File: src/rtl/mem_chain_initiator.sv
// Chain-lane initiator: launches read/write commands into the SRAM group chain and collects
// fixed-latency read returns into a credit-managed FWFT response FIFO.
// Optional build macro: MEM_CHAIN_INIT_CHECK_EN (return-slot checking, error flags, overflow check).
package mem_chain_pkg;
    typedef struct packed {
        logic [3:0]  src_id;
        logic [15:0] addr;
        logic [7:0]  tag;
    } arb_out_req_t;
endpackage

module mem_chain_initiator
    import mem_chain_pkg::*;
#(
    parameter int RD_LAT      = 8,
    parameter int WR_DATA_OFS = 2,
    parameter int RSP_DEPTH   = 8
) (
    input  logic         clk_2g,
    input  logic         rst_n,
    // Handshakes: a transfer happens in a cycle where valid and ready are both high; valid
    // never depends combinationally on ready, and req_rdy depends only on internal state.
    input  logic         req_vld,
    output logic         req_rdy,
    input  logic         req_is_wr,
    input  arb_out_req_t req_pld,
    input  logic [31:0]  req_wdata,
    output logic         read_cmd_vld_out,
    output arb_out_req_t read_cmd_pld_out,
    output logic         write_cmd_vld_out,
    output arb_out_req_t write_cmd_pld_out,
    output logic         wr_data_out_vld,
    output logic [31:0]  wr_data_out,
    input  logic         rd_data_in_vld,
    input  logic [31:0]  rd_data_in,
    output logic         rsp_vld,
    input  logic         rsp_rdy,
    output logic [31:0]  rsp_data,
    output arb_out_req_t rsp_pld,
    output logic [4:0]   rd_outstanding,
    output logic         err_lost,
    output logic         err_spurious
);
    localparam int PW = $clog2(RSP_DEPTH);
    localparam int CW = PW + 1;

    logic          acc_rd, acc_wr;
    logic [31:0]   wd_stage;
    logic [CW-1:0] fifo_count;
    logic [5:0]    credit_used;

    // Reserved credit covers reads still in the chain plus responses waiting to be popped.
    assign credit_used = 6'(rd_outstanding) + 6'(fifo_count);
    assign req_rdy     = credit_used < 6'(RSP_DEPTH);
    assign acc_rd      = req_vld && req_rdy && !req_is_wr;
    assign acc_wr      = req_vld && req_rdy && req_is_wr;

    always_ff @(posedge clk_2g or negedge rst_n) begin
        if (!rst_n) begin
            read_cmd_vld_out  <= 1'b0;
            read_cmd_pld_out  <= '0;
            write_cmd_vld_out <= 1'b0;
            write_cmd_pld_out <= '0;
            wd_stage          <= '0;
        end else begin
            read_cmd_vld_out  <= acc_rd;
            read_cmd_pld_out  <= acc_rd ? req_pld : '0;
            write_cmd_vld_out <= acc_wr;
            write_cmd_pld_out <= acc_wr ? req_pld : '0;
            wd_stage          <= acc_wr ? req_wdata : '0;
        end
    end

    generate
        if (WR_DATA_OFS == 0) begin : g_wd_direct
            assign wr_data_out_vld = write_cmd_vld_out;
            assign wr_data_out     = wd_stage;
        end else begin : g_wd_pipe
            logic        vld_pipe [WR_DATA_OFS];
            logic [31:0] dat_pipe [WR_DATA_OFS];
            always_ff @(posedge clk_2g or negedge rst_n) begin
                if (!rst_n) begin
                    for (int i = 0; i < WR_DATA_OFS; i++) begin
                        vld_pipe[i] <= 1'b0;
                        dat_pipe[i] <= '0;
                    end
                end else begin
                    vld_pipe[0] <= write_cmd_vld_out;
                    dat_pipe[0] <= wd_stage;
                    for (int i = 1; i < WR_DATA_OFS; i++) begin
                        vld_pipe[i] <= vld_pipe[i-1];
                        dat_pipe[i] <= dat_pipe[i-1];
                    end
                end
            end
            assign wr_data_out_vld = vld_pipe[WR_DATA_OFS-1];
            assign wr_data_out     = dat_pipe[WR_DATA_OFS-1];
        end
    endgenerate

    // Slot pipe fed from the registered command: the tail holds the read launched RD_LAT cycles ago.
    logic         slot_vld [RD_LAT];
    arb_out_req_t slot_pld [RD_LAT];

    always_ff @(posedge clk_2g or negedge rst_n) begin
        if (!rst_n) begin
            for (int i = 0; i < RD_LAT; i++) begin
                slot_vld[i] <= 1'b0;
                slot_pld[i] <= '0;
            end
        end else begin
            slot_vld[0] <= read_cmd_vld_out;
            slot_pld[0] <= read_cmd_pld_out;
            for (int i = 1; i < RD_LAT; i++) begin
                slot_vld[i] <= slot_vld[i-1];
                slot_pld[i] <= slot_pld[i-1];
            end
        end
    end

    logic        push, pop, full;
    logic [31:0] push_data;

    assign push = slot_vld[RD_LAT-1];

`ifdef MEM_CHAIN_INIT_CHECK_EN
    assign push_data = rd_data_in_vld ? rd_data_in : 32'h0;

    always_ff @(posedge clk_2g or negedge rst_n) begin
        if (!rst_n) begin
            err_lost     <= 1'b0;
            err_spurious <= 1'b0;
        end else begin
            if (push && !rd_data_in_vld) err_lost <= 1'b1;
            if (!push && rd_data_in_vld) err_spurious <= 1'b1;
        end
    end
`else
    logic unused_rd_vld;
    assign unused_rd_vld = rd_data_in_vld;
    assign push_data     = rd_data_in;
    assign err_lost      = 1'b0;
    assign err_spurious  = 1'b0;
`endif

    logic [31:0]   fifo_data [RSP_DEPTH];
    arb_out_req_t  fifo_pld  [RSP_DEPTH];
    logic [PW-1:0] wr_ptr, rd_ptr;

    assign full     = fifo_count == CW'(RSP_DEPTH);
    assign rsp_vld  = fifo_count != '0;
    assign pop      = rsp_vld && rsp_rdy;
    assign rsp_data = rsp_vld ? fifo_data[rd_ptr] : '0;
    assign rsp_pld  = rsp_vld ? fifo_pld[rd_ptr] : '0;

    always_ff @(posedge clk_2g) begin
        if (push) begin
            fifo_data[wr_ptr] <= push_data;
            fifo_pld[wr_ptr]  <= slot_pld[RD_LAT-1];
        end
    end

    // Pointers wrap naturally since RSP_DEPTH is a power of two.
    always_ff @(posedge clk_2g or negedge rst_n) begin
        if (!rst_n) begin
            wr_ptr         <= '0;
            rd_ptr         <= '0;
            fifo_count     <= '0;
            rd_outstanding <= '0;
        end else begin
            if (push) wr_ptr <= wr_ptr + 1'b1;
            if (pop)  rd_ptr <= rd_ptr + 1'b1;
            case ({push, pop})
                2'b10:   fifo_count <= fifo_count + 1'b1;
                2'b01:   fifo_count <= fifo_count - 1'b1;
                default: fifo_count <= fifo_count;
            endcase
            case ({acc_rd, push})
                2'b10:   rd_outstanding <= rd_outstanding + 1'b1;
                2'b01:   rd_outstanding <= rd_outstanding - 1'b1;
                default: rd_outstanding <= rd_outstanding;
            endcase
`ifdef MEM_CHAIN_INIT_CHECK_EN
            if (push && full && !pop)
                $error("mem_chain_initiator: response FIFO overflow");
`endif
        end
    end

`ifndef MEM_CHAIN_INIT_CHECK_EN
    logic unused_full;
    assign unused_full = full;
`endif

endmodule

File: config.mk
export PLATFORM = ihp-sg13g2
export DESIGN_NAME = mem_chain_initiator
export DESIGN_NICKNAME = d
export VERILOG_FILES = /design/src/rtl/mem_chain_initiator.sv
export SDC_FILE = /design/constraint.sdc
export NUM_CORES = 1
export LEC_CHECK = 0
export BUFFER_PORTS_ARGS = -buffer_cell sg13g2_buf_2
export CORE_ASPECT_RATIO = 0.75
export CORE_UTILIZATION = 60
export CTS_CLUSTER_DIAMETER = 40
export DETAILED_ROUTE_END_ITERATION = 12
export PLACE_DENSITY = 0.93
export REMOVE_ABC_BUFFERS = 1
export SYNTH_ARGS = -nofsm -noshare
export SYNTH_HDL_FRONTEND = slang
export SYNTH_SLANG_ARGS = --single-unit
File: constraint.sdc
create_clock -name clk_2g -period 1.7 [get_ports clk_2g]
set_input_delay 0.425 -clock clk_2g [delete_from_list [all_inputs] [get_ports clk_2g]]
set_output_delay 0.425 -clock clk_2g [all_outputs]
set_load 0.02 [all_outputs]
* Word-level counts from Yosys, hierarchy flattened
Memories as Yosys holds them, arrays and structs flattened.
Cells that the tools add are included.
** Storage, ports and cells
- Flip-flop bits (word level) :: 403
- Memory bits (read-only) :: 0
- Memories :: 2
- Output and inout bits :: 160
- Bits in latches :: 0
- RAM bits :: 480
- Input port bits :: 98
** Memory list
- fifo_data :: words 8, bits a word 32, rd ports 1, clocked after memory_dff 0, write ports 1, line 146 : logic [31:0] fifo_data [RSP_DEPTH];
- fifo_pld :: words 8, bits a word 28, rd ports 1, clocked after memory_dff 0, write ports 1, line 147 : arb_out_req_t fifo_pld [RSP_DEPTH];
** Cells by class
- Divide/modulo/power cells :: 0
- Shift operators :: 0
- Bitwise gates (word level) :: 0
- Multiply operators :: 0
- Mux-type cells :: 9
- Add/subtract/negate cells :: 7
- Eq/ne operators :: 4
- Reduce and logical (&&, ||, !) cells :: 8
- Magnitude comparators :: 1
** Operators by type and width (number)
- two-way mux 28 bit :: 3
- two-way mux 32 bit :: 2
- case mux 5 bit (2 select lines) :: 1
- case mux 4 bit (2 select lines) :: 1
- adder 3 x 1 -> 3 bit, second input constant :: 2
- adder 5 x 4 -> 6 bit :: 1
- less-than comparator 6 x 4 -> 1 bit, second input constant :: 1
- adder 5 x 1 -> 5 bit, second input constant :: 1
- subtractor 5 x 1 -> 5 bit, second input constant :: 1
- adder 4 x 1 -> 4 bit, second input constant :: 1
- == test 2 x 1 -> 1 bit, second input constant :: 2
- == test 2 bit, second input constant :: 2
- logical AND 1 bit :: 4
- nonzero test 2 bit :: 2
- nonzero test 4 bit :: 1
- subtractor 4 x 1 -> 4 bit, second input constant :: 1
- two-way mux 1 bit :: 2
- logical NOT 1 bit :: 1

* Depth between registers and ports, before layout
Gate-level depths: netlist of run 1.
- Depth in word-level cells :: 6
- Mapped depth :: 8

* Least setup slack after synthesis of run 1
OpenSTA, ideal clock, no wires.
- Path kind :: reg-to-output
- Start :: register rd_ptr[0]
- End :: output port rsp_pld[18] (netlist name)
- Setup slack :: 365 ps
- Arrival time :: 910 ps
- Path buffers :: 3
- Stages on the path, launching flop included :: 7
- Path through :: dfrbpq_1 -> buf_8 -> buf_8 -> buf_4 -> mux4_1 -> nand2_1 -> a21oi_1
** RTL lines
- start, declared :: line 148 : logic [PW-1:0] wr_ptr, rd_ptr;
- start signal, assigned :: line 172 : if (pop) rd_ptr <= rd_ptr + 1'b1;
- end, declared :: line 39 : output arb_out_req_t rsp_pld,

==> results of run 1 <==
[cell usage after synthesis (all sizes together)]
cell type and count:
nor2b 3, nor4 1, mux2 483, nand3 3
nor2 10, a221oi 2, nand3b 1, dfrbpq 883
nand4 2, nand2b 69, o21ai 2, buf 221
inv 4, mux4 120, xnor2 10, nor3 5
nand2 67, a21oi 63, tielo 1, and3 2
a21o 1, and2 92, tiehi 1, xor2 3
[layout make-up]
cell class / count / area share [%]
tie cells: 482 / 4.42
multi-input cells: 939 / 21.2
inverters: 4 / 0.0344
flip-flops and latches: 883 / 54.7
repair buffers: 553 / 8.27
clock inverters: 44 / 0.381
clock buffers: 197 / 11.0
[per-stage QoR]
stage               TNS (ps)  setup WS (ps)  utilization [%]
CTS                    -8110           -201             76.3
finish                 -5850           -207             76.8
global placement           0            114             66.2
floorplan            -713540          -3170                -
detailed placement         0           82.6             66.2
global route          -13670           -337             76.8
[power by group]
part / switching [mW] / internal [mW] / total, mW
logic: 0.412 / 0.206 / 0.618
registers: 0.0453 / 28.2 / 28.2
clock network: 7.11 / 16.5 / 23.6
total: 7.57 / 44.9 / 52.5
[layer usage]
| layer | routed length, um | GRT usage (%) |
|---|---|---|
| Metal4 | 3020 | 0.468 |
| Metal5 | 31 | 0 |
| Metal2 | 68300 | 30.5 |
| Metal3 | 45400 | 16.3 |
[flip-flops by register name, indices dropped and copies added, names as in the netlist, 4 cells and up]
name                flops
fifo_data             256
fifo_pld              224
slot_pld              224
g_wd_pipe.dat_pipe     32
wd_stage               32
wr_data_out            32
read_cmd_pld_out       28
write_cmd_pld_out      28
slot_vld                7
rd_outstanding          5
fifo_count              4
[repair_timing]
action	in CTS	in global routing
gates cloned	0	0
hold buffers	0	0
setup buffers	11	16
gates resized for setup	160	55
pin swaps	24	24
setup endpoints to repair	61	62
[worst min-delay path by stage]
stage,end,cells past startpoint,start
final,wd_stage[16],2,req_wdata[16]
after global routing,write_cmd_pld_out[18],2,req_pld[18]
after CTS,wd_stage[16],2,req_wdata[16]
after detailed placement,g_wd_pipe.dat_pipe[47],0,wd_stage[15]
after global placement,g_wd_pipe.dat_pipe[50],0,wd_stage[18]
after floorplan,g_wd_pipe.dat_pipe[32],0,wd_stage[0]
[worst max-delay path, cell delays in order, from the launching register on]
cell and delay, ps:
dfrbpq_2 210, buf_16 100, buf_16 90, buf_16 80, mux4_1 250, nand2b_1 130
a21oi_2 120, buf_8 100
[cells by family after synthesis]
logic type | after synthesis | synth area share, %
compound gates | 68 | 1.02
simple gates | 255 | 3.53
buf+inv | 225 | 4.87
flops | 883 | 69.0
mux | 603 | 21.3
xor+xnor | 13 | 0.301
other cells | 2 | 0.0231
==> run summary, run 1 <==
Final WL: 117000 um
Worst-margin pin slew: 339 ps
Final Worst Setup Slack: -207 ps
Max Clk Rate: 524 MHz
CP Data Required Time: 1270 ps
Ports: 258
H-tree depth: 5
Number of fill cells: 3207
Vias: 19300
Dpl hpwl: 73900 um
Critical Path AT: 1480 ps
Largest net degree at the start of global routing: 17
Vias/cell: 6.23
Worst setup path endpoint: rsp_pld[23]
WHS: 184 ps
Yosys top cell area share: 69.0%
Design area: 79100 um2
Synth warn: 1
Outcome: complete, but fails checks
IR drop worst, VDD: 7.57 mV
Most frequent cells in the layout: dfrbpq_1 (877), mux2_1 (483), tiehi (480), buf_2 (275), buf_16 (201)
Vias in the first global route: 20900
CTS tree: done
Slew HR: 86.5%
Net count, final: 3140
Buffers on Ports: 254
Most common cell after layout, fill and taps aside: dfrbpq_1
Crit Reg-Reg Startpoint: fifo_count[2]
# DRC: 0
Worst R2R Path Depth: 8
Starting DRT DRC Count: 1089
Chip width: 408 um
Antenna-violating nets left: 0
GRT Util Overall: 11.5%
Synthesized area per cell: 30.6 um2
Area of the multi-input gates: 16700 um2
Sink Count: 883
Tapcells: 0
WL per Instance: 37.6 um
Worst setup SP type: flop
Min Tclk post-route: 1910 ps
Starting Density: 60.9%
Die Y: 315 um
Antenna fix cells: 0
RSZ-0062 raised after global routing: yes
Endpoints failing setup: 60
Mapped cell area: 62700 um2
Number of max-slew violations in the final report: 0
Worst setup startpoint: rd_ptr[0]
Synth cell types: 35
Sequential Area: 43300 um2
Area Overhead vs Synth: 26.1%
Core Region: 103000 um2
Share of cells above drive strength 1: 22.5%
Gp weighted congestion: 0.563
Clock latency on the worst-skew pair: 390 ps
Clock slew at reported path FFs: 20 ps
Critical path class: flop to output pin
Placement-stage cell area: 68200 um2
Num rows: 73
Worst hold-check path type: input port to flop
Max-cap violations: 0
Max-fanout violation count: 1
Leak: 2300 nW
Violated checks: fanout limit, setup timing
Mapped Cells: 2049
Root Buffer Master: buf_16
Worst r2r dst: write_cmd_pld_out[12]
Power density over cell area: 664 nW/um2
Initial antenna violation count: 0
Post-Place Cells: 2836
Synth area leaders: dfrbpq_1 (69%), mux2_1 (14%), mux4_1 (7.3%)
Worst Skew: 10.9 ps
Period utilization: 112%
Cell taking the most area after synthesis: dfrbpq_1
CP endpoint kind: output pin
CTS max path bufs: 4
Final std cells w/o fill: 3102
Sequential-to-total area share from yosys stat: 69.0%
Final Hold Fails: 0
#FFs+latches synth: 883
CTS Buf Count: 179
Max Fanout on Critical Path: 8
First-pass GRT wire length: 172000 um
Register-to-register setup slack: 220 ps
Total Power: 52.5 mW
Grt ovf: 0
DR pass1 iterations: 5
Die footprint: 129000 um2
Power figures use the tool's default switching activity.
==> run 2: changes to the inputs <==
- CORE_MARGIN: not set -> 35
==> run 2 against run 1 <==
The flow still finishes with violations (fanout limit, setup timing). Global-route usage down 1.6 points. Die area increased by 21%. Power decreased by 0.95%. Hold slack gained 0.76 ps. Flip-flop and latch count unchanged. Core utilization up 0.37 points.
==> run summary, run 2 (synthesis gave the netlist of run 1 again) <==
Vias/cell: 6.34
RSZ-0062 raised after global routing: yes
Endpoints failing setup: 60
Antenna-violating nets left: 0
Initial antenna violation count: 0
Grt ovf: 0
Leak: 2320 nW
Critical Path AT: 1450 ps
Post-Place Cells: 2828
Starting Density: 60.9%
Top flop regs: fifo_data (256), fifo_pld (224), slot_pld (224)
Vias: 19600
Final WL: 124000 um
Placement-stage cell area: 68000 um2
Num rows: 73
Max Clk Rate: 533 MHz
Buffers on Ports: 254
Antenna fix cells: 0
Clock slew at reported path FFs: 20 ps
DR pass1 iterations: 5
Crit Reg-Reg Startpoint: fifo_count[2]
Worst R2R Path Depth: 9
Dpl hpwl: 77800 um
Chip width: 443 um
H-tree depth: 5
Slew HR: 84.1%
Power density over cell area: 654 nW/um2
Ports: 258
Net count, final: 3136
Number of max-slew violations in the final report: 0
Worst r2r dst: wd_stage[23]
Min Tclk post-route: 1870 ps
Most common cell after layout, fill and taps aside: dfrbpq_1
Worst setup path endpoint: rsp_pld[1]
Clock latency on the worst-skew pair: 390 ps
Max reg flops: 256
Final Worst Setup Slack: -175 ps
Largest net degree at the start of global routing: 17
Sink Count: 883
CTS max path bufs: 4
Worst Skew: 14.1 ps
IR drop worst, VDD: 16.5 mV
Share of cells above drive strength 1: 23.2%
Most frequent cells in the layout: dfrbpq_1 (877), mux2_1 (483), tiehi (480), buf_2 (267), buf_16 (211)
Max Fanout on Critical Path: 8
Register-to-register setup slack: 80 ps
CTS tree: done
Max-cap violations: 0
Largest Register: fifo_data
Violated checks: fanout limit, setup timing
WL per Instance: 40.0 um
# DRC: 0
Final std cells w/o fill: 3093
Die footprint: 155000 um2
Outcome: complete, but fails checks
Gp weighted congestion: 0.551
CP Data Required Time: 1270 ps
Tapcells: 0
Max-fanout violation count: 1
Worst setup startpoint: rd_ptr[0]
Worst-margin pin slew: 398 ps
Design area: 79500 um2
First-pass GRT wire length: 178000 um
Vias in the first global route: 21000
CP endpoint kind: output pin
Die Y: 350 um
Starting DRT DRC Count: 1273
Period utilization: 110%
Area Overhead vs Synth: 26.7%
GRT Util Overall: 9.86%
Worst setup SP type: flop
CTS Buf Count: 177
Root Buffer Master: buf_16
Final Hold Fails: 0
Worst hold-check path type: flop to flop
Critical path class: flop to output pin
Core Region: 103000 um2
-- run 2: cell types whose count changed in the layout (fill, tap and decap cells not counted), sizes merged --
cell	delta
buf	-10
inv	+1
-- run 2: critical path: stages, from the launching register on --
cell	delay (ps)
dfrbpq_2	200
buf_16	100
buf_16	90
buf_8	80
buf_16	70
mux4_1	240
nand2_2	70
a21oi_2	100
buf_8	110
-- run 2: cell type report --
type                            instances  area (um2)
Clock buffer                          189        8440
Clock inverter                         45         305
Fill cell                            3019       23400
Inverter                                4        50.8
Multi-Input combinational cell        939       16800
Sequential cell                       883       43300
Tie cell                              482        3500
Timing Repair Buffer                  551        7100
-- run 2: worst min-delay path by stage --
stage / end / from / cells after the start / slack [ps]
after floorplan: g_wd_pipe.dat_pipe[32] / wd_stage[0] / 0 / 180
after global placement: g_wd_pipe.dat_pipe[47] / wd_stage[15] / 0 / 180
after detailed placement: g_wd_pipe.dat_pipe[58] / wd_stage[26] / 0 / 180
after CTS: wd_stage[0] / req_wdata[0] / 2 / 100
after global routing: wd_stage[27] / req_wdata[27] / 2 / 130
final: slot_pld[175] / slot_pld[203] / 0 / 180
-- run 2: metal layers --
layer   wire (um)  vias up  global-route usage (%)
Metal1          -     9502                       -
Metal2      71300     9586                    26.3
Metal3      48400      516                    14.0
Metal4       3910        6                   0.289
Metal5         66        -                       0
-- run 2: timing repair --
item | 4_1_cts | 5_1_grt
gates resized for setup | 202 | 92
setup endpoints to repair | 62 | 62
hold endpoints to repair | 0 | 0
hold buffers | 0 | 0
setup buffers | 19 | 15
pin swaps | 38 | 38
-- run 2: power breakdown --
part | internal [mW] | switching, mW
Combinational | 0.206 | 0.421
Sequential | 28.2 | 0.0475
Clock | 16.0 | 7.11
-- run 2: through the flow --
| step | hold slack [ps] | utilization [%] | power [mW] | TNS, ps | setup slack, ps |
|---|---|---|---|---|---|
| 6_report | 185 | 77.2 | 52.0 | -5950 | -175 |
| 5_1_grt | 128 | 77.2 | 52.9 | -13130 | -283 |
| 2_1_floorplan | 184 | - | 28.7 | -713540 | -3170 |
| 4_1_cts | 97.4 | 76.4 | 51.9 | -9260 | -197 |
| 3_3_place_gp | 184 | 66.1 | 28.9 | 0 | 101 |
| 3_5_place_dp | 184 | 66.1 | 29.0 | 0 | 56.8 |
==> run 3: changes to the inputs <==
- REMOVE_ABC_BUFFERS: 1 -> not set
==> run 3 against run 2 <==
Clock skew increased by 9.0 ps. The run still ends with fanout limit, setup timing unresolved. Cell area barely moved. Largest cell class unchanged. Via count increased by 11%. Critical path depth down 1. Power is 1.6% higher. Maximum frequency fell by 4.7%. Count of clock-buffer cells in the layout is 6 higher. Die area unchanged. Combinational power is 12% higher. Sequential share of layout area hardly changed. Critical path type unchanged.
==> run summary, run 3 (synthesis gave the netlist of run 1 again) <==
Critical Path AT: 1540 ps
H-tree depth: 5
Vias in the first global route: 22200
Ports: 258
Crit path largest cell delay: 280 ps
First-pass GRT wire length: 202000 um
Hold path cells: 0
Post-CTS Hold Fix Bufs: 0
Starting DRT DRC Count: 1785
Number of max-slew violations in the final report: 0
Most frequent cells in the layout: dfrbpq_1 (877), mux2_1 (483), tiehi (480), buf_2 (270), buf_16 (204)
Register-to-register setup slack: 0 ps
Slew HR: 83.7%
Root Buffer Master: buf_16
Antenna fix cells: 0
Clock slew at reported path FFs: 30 ps
Setup TNS: -10130 ps
Buffers on Ports: 254
Final Worst Setup Slack: -268 ps
Violated checks: fanout limit, setup timing
Largest net degree at the start of global routing: 17
Largest Register: fifo_data
Initial antenna violation count: 0
Power density over cell area: 665 nW/um2
Starting Density: 60.9%
Antenna-violating nets left: 0
RSZ-0062 raised after global routing: yes
Sink Count: 883
Num rows: 73
Worst-margin pin slew: 410 ps
Total Power: 52.8 mW
# DRC: 0
Critical path class: flop to output pin
Metal4 wire len: 12900 um
Min Tclk post-route: 1970 ps
Vias: 21700
Most common cell after layout, fill and taps aside: dfrbpq_1
Worst setup SP type: flop
Leak: 2330 nW
CTS Buf Count: 178
CTS tree: done
Dpl hpwl: 80900 um
Endpoints failing setup: 61
Clock latency on the worst-skew pair: 410 ps
Chip width: 443 um
Final Hold Fails: 0
Crit Reg-Reg Startpoint: wr_ptr[0]
Core Region: 103000 um2
Number of fill cells: 2967
Max-cap violations: 0
Vias/cell: 6.99
Worst R2R Path Depth: 5
CP endpoint kind: output pin
CP Data Required Time: 1270 ps
Slowest stage cell, crit path: mux4_1
Die footprint: 155000 um2
Hold endpoint: slot_pld[159]
DR pass1 iterations: 5
Metal3 WL: 58400 um
IR drop worst, VDD: 9.94 mV
Max Clk Rate: 508 MHz
Die Y: 350 um
Tapcells: 0
Max reg flops: 256
WL per Instance: 48.9 um
Worst hold-check path type: flop to flop
Worst r2r dst: fifo_data[3][11]
Hold_sp: slot_pld[187]
Max Fanout on Critical Path: 8
Period utilization: 116%
Cell Chain, Critical Path: buf_8 -> buf_16 -> buf_4 -> mux4_1 -> nand2_1 -> a21oi_1 -> buf_2
CTS max path bufs: 4
Area Overhead vs Synth: 26.7%
Outcome: complete, but fails checks
Worst Skew: 23.0 ps
Share of cells above drive strength 1: 22.9%
Top flop regs: fifo_data (256), fifo_pld (224), slot_pld (224)
Final WL: 152000 um
Net count, final: 3158
GRT Util Overall: 11.6%
WL Metal2: 80800 um
Max-fanout violation count: 1
Grt ovf: 0
Gp weighted congestion: 0.548
Final core occ: 77.2%
-- run 3: changes by cell type in the layout (fill, tap and decap cells not counted), moves of 3 or more --
cell	previous run	this run
a21oi_1	8	14
a21oi_2	55	49
buf_1	147	168
buf_16	211	204
buf_2	267	270
buf_4	25	22
buf_8	90	103
inv_1	25	21
-- run 3: where the power goes --
part | internal, mW | switching [mW] | total, mW
registers | 28.2 | 0.0565 | 28.2
clock network | 16.3 | 7.59 | 23.9
logic | 0.221 | 0.481 | 0.702
-- run 3: how the worst max path moves through the flow --
stage                  start           end
2_1_floorplan      rd_ptr[0]   rsp_pld[18]
3_3_place_gp       rd_ptr[0]   rsp_data[3]
3_5_place_dp   fifo_count[2]   rsp_pld[26]
4_1_cts            rd_ptr[0]  rsp_data[10]
5_1_grt            rd_ptr[0]  rsp_data[10]
6_report           rd_ptr[0]  rsp_data[10]
-- run 3: worst max-delay path: cells and delay by family, from the launching register on --
kind	cells	cell delay [ps]
buffers and inverters	4	480
multiplexers	1	280
flip-flops	1	210
AND/OR/NAND/NOR	1	80
AO/OA/AOI/OAI	1	80
-- run 3: stage by stage --
| stage | setup slack (ps) | hold WS (ps) | instance area, um2 | instances |
|---|---|---|---|---|
| global route | -411 | 90.6 | 79500 | 3112 |
| detailed placement | -4.23 | 184 | 68400 | 2846 |
| floorplan | 365 | 184 | 66200 | 2529 |
| CTS | -264 | 111 | 78800 | 3094 |
| global placement | 83.7 | 184 | 68400 | 2843 |
| finish | -268 | 176 | 79500 | 3112 |
-- run 3: what timing repair did --
| item | in CTS | in global routing |
|---|---|---|
| resized for setup | 179 | 66 |
| pin swaps | 32 | 27 |
| setup endpoints to repair | 62 | 78 |
| setup buffers | 17 | 19 |
-- run 3: layout make-up --
cell class | count | area, um2 | area share (%)
clock buffers | 195 | 8610 | 10.8
clock inverters | 37 | 243 | 0.306
inverters | 4 | 27.2 | 0.0342
multi-input cells | 939 | 16800 | 21.1
flip-flops and latches | 883 | 43300 | 54.4
tie cells | 482 | 3500 | 4.40
repair buffers | 572 | 7070 | 8.89
-- run 3: routing by layer --
metal / track usage [%] / part of all wire (%) / vias up
Metal1: - / - / 9563
Metal2: 30.1 / 53 / 11000
Metal5: 0 / 0.064 / -
Metal4: 1.35 / 8.5 / 16
Metal3: 16.2 / 38 / 1178
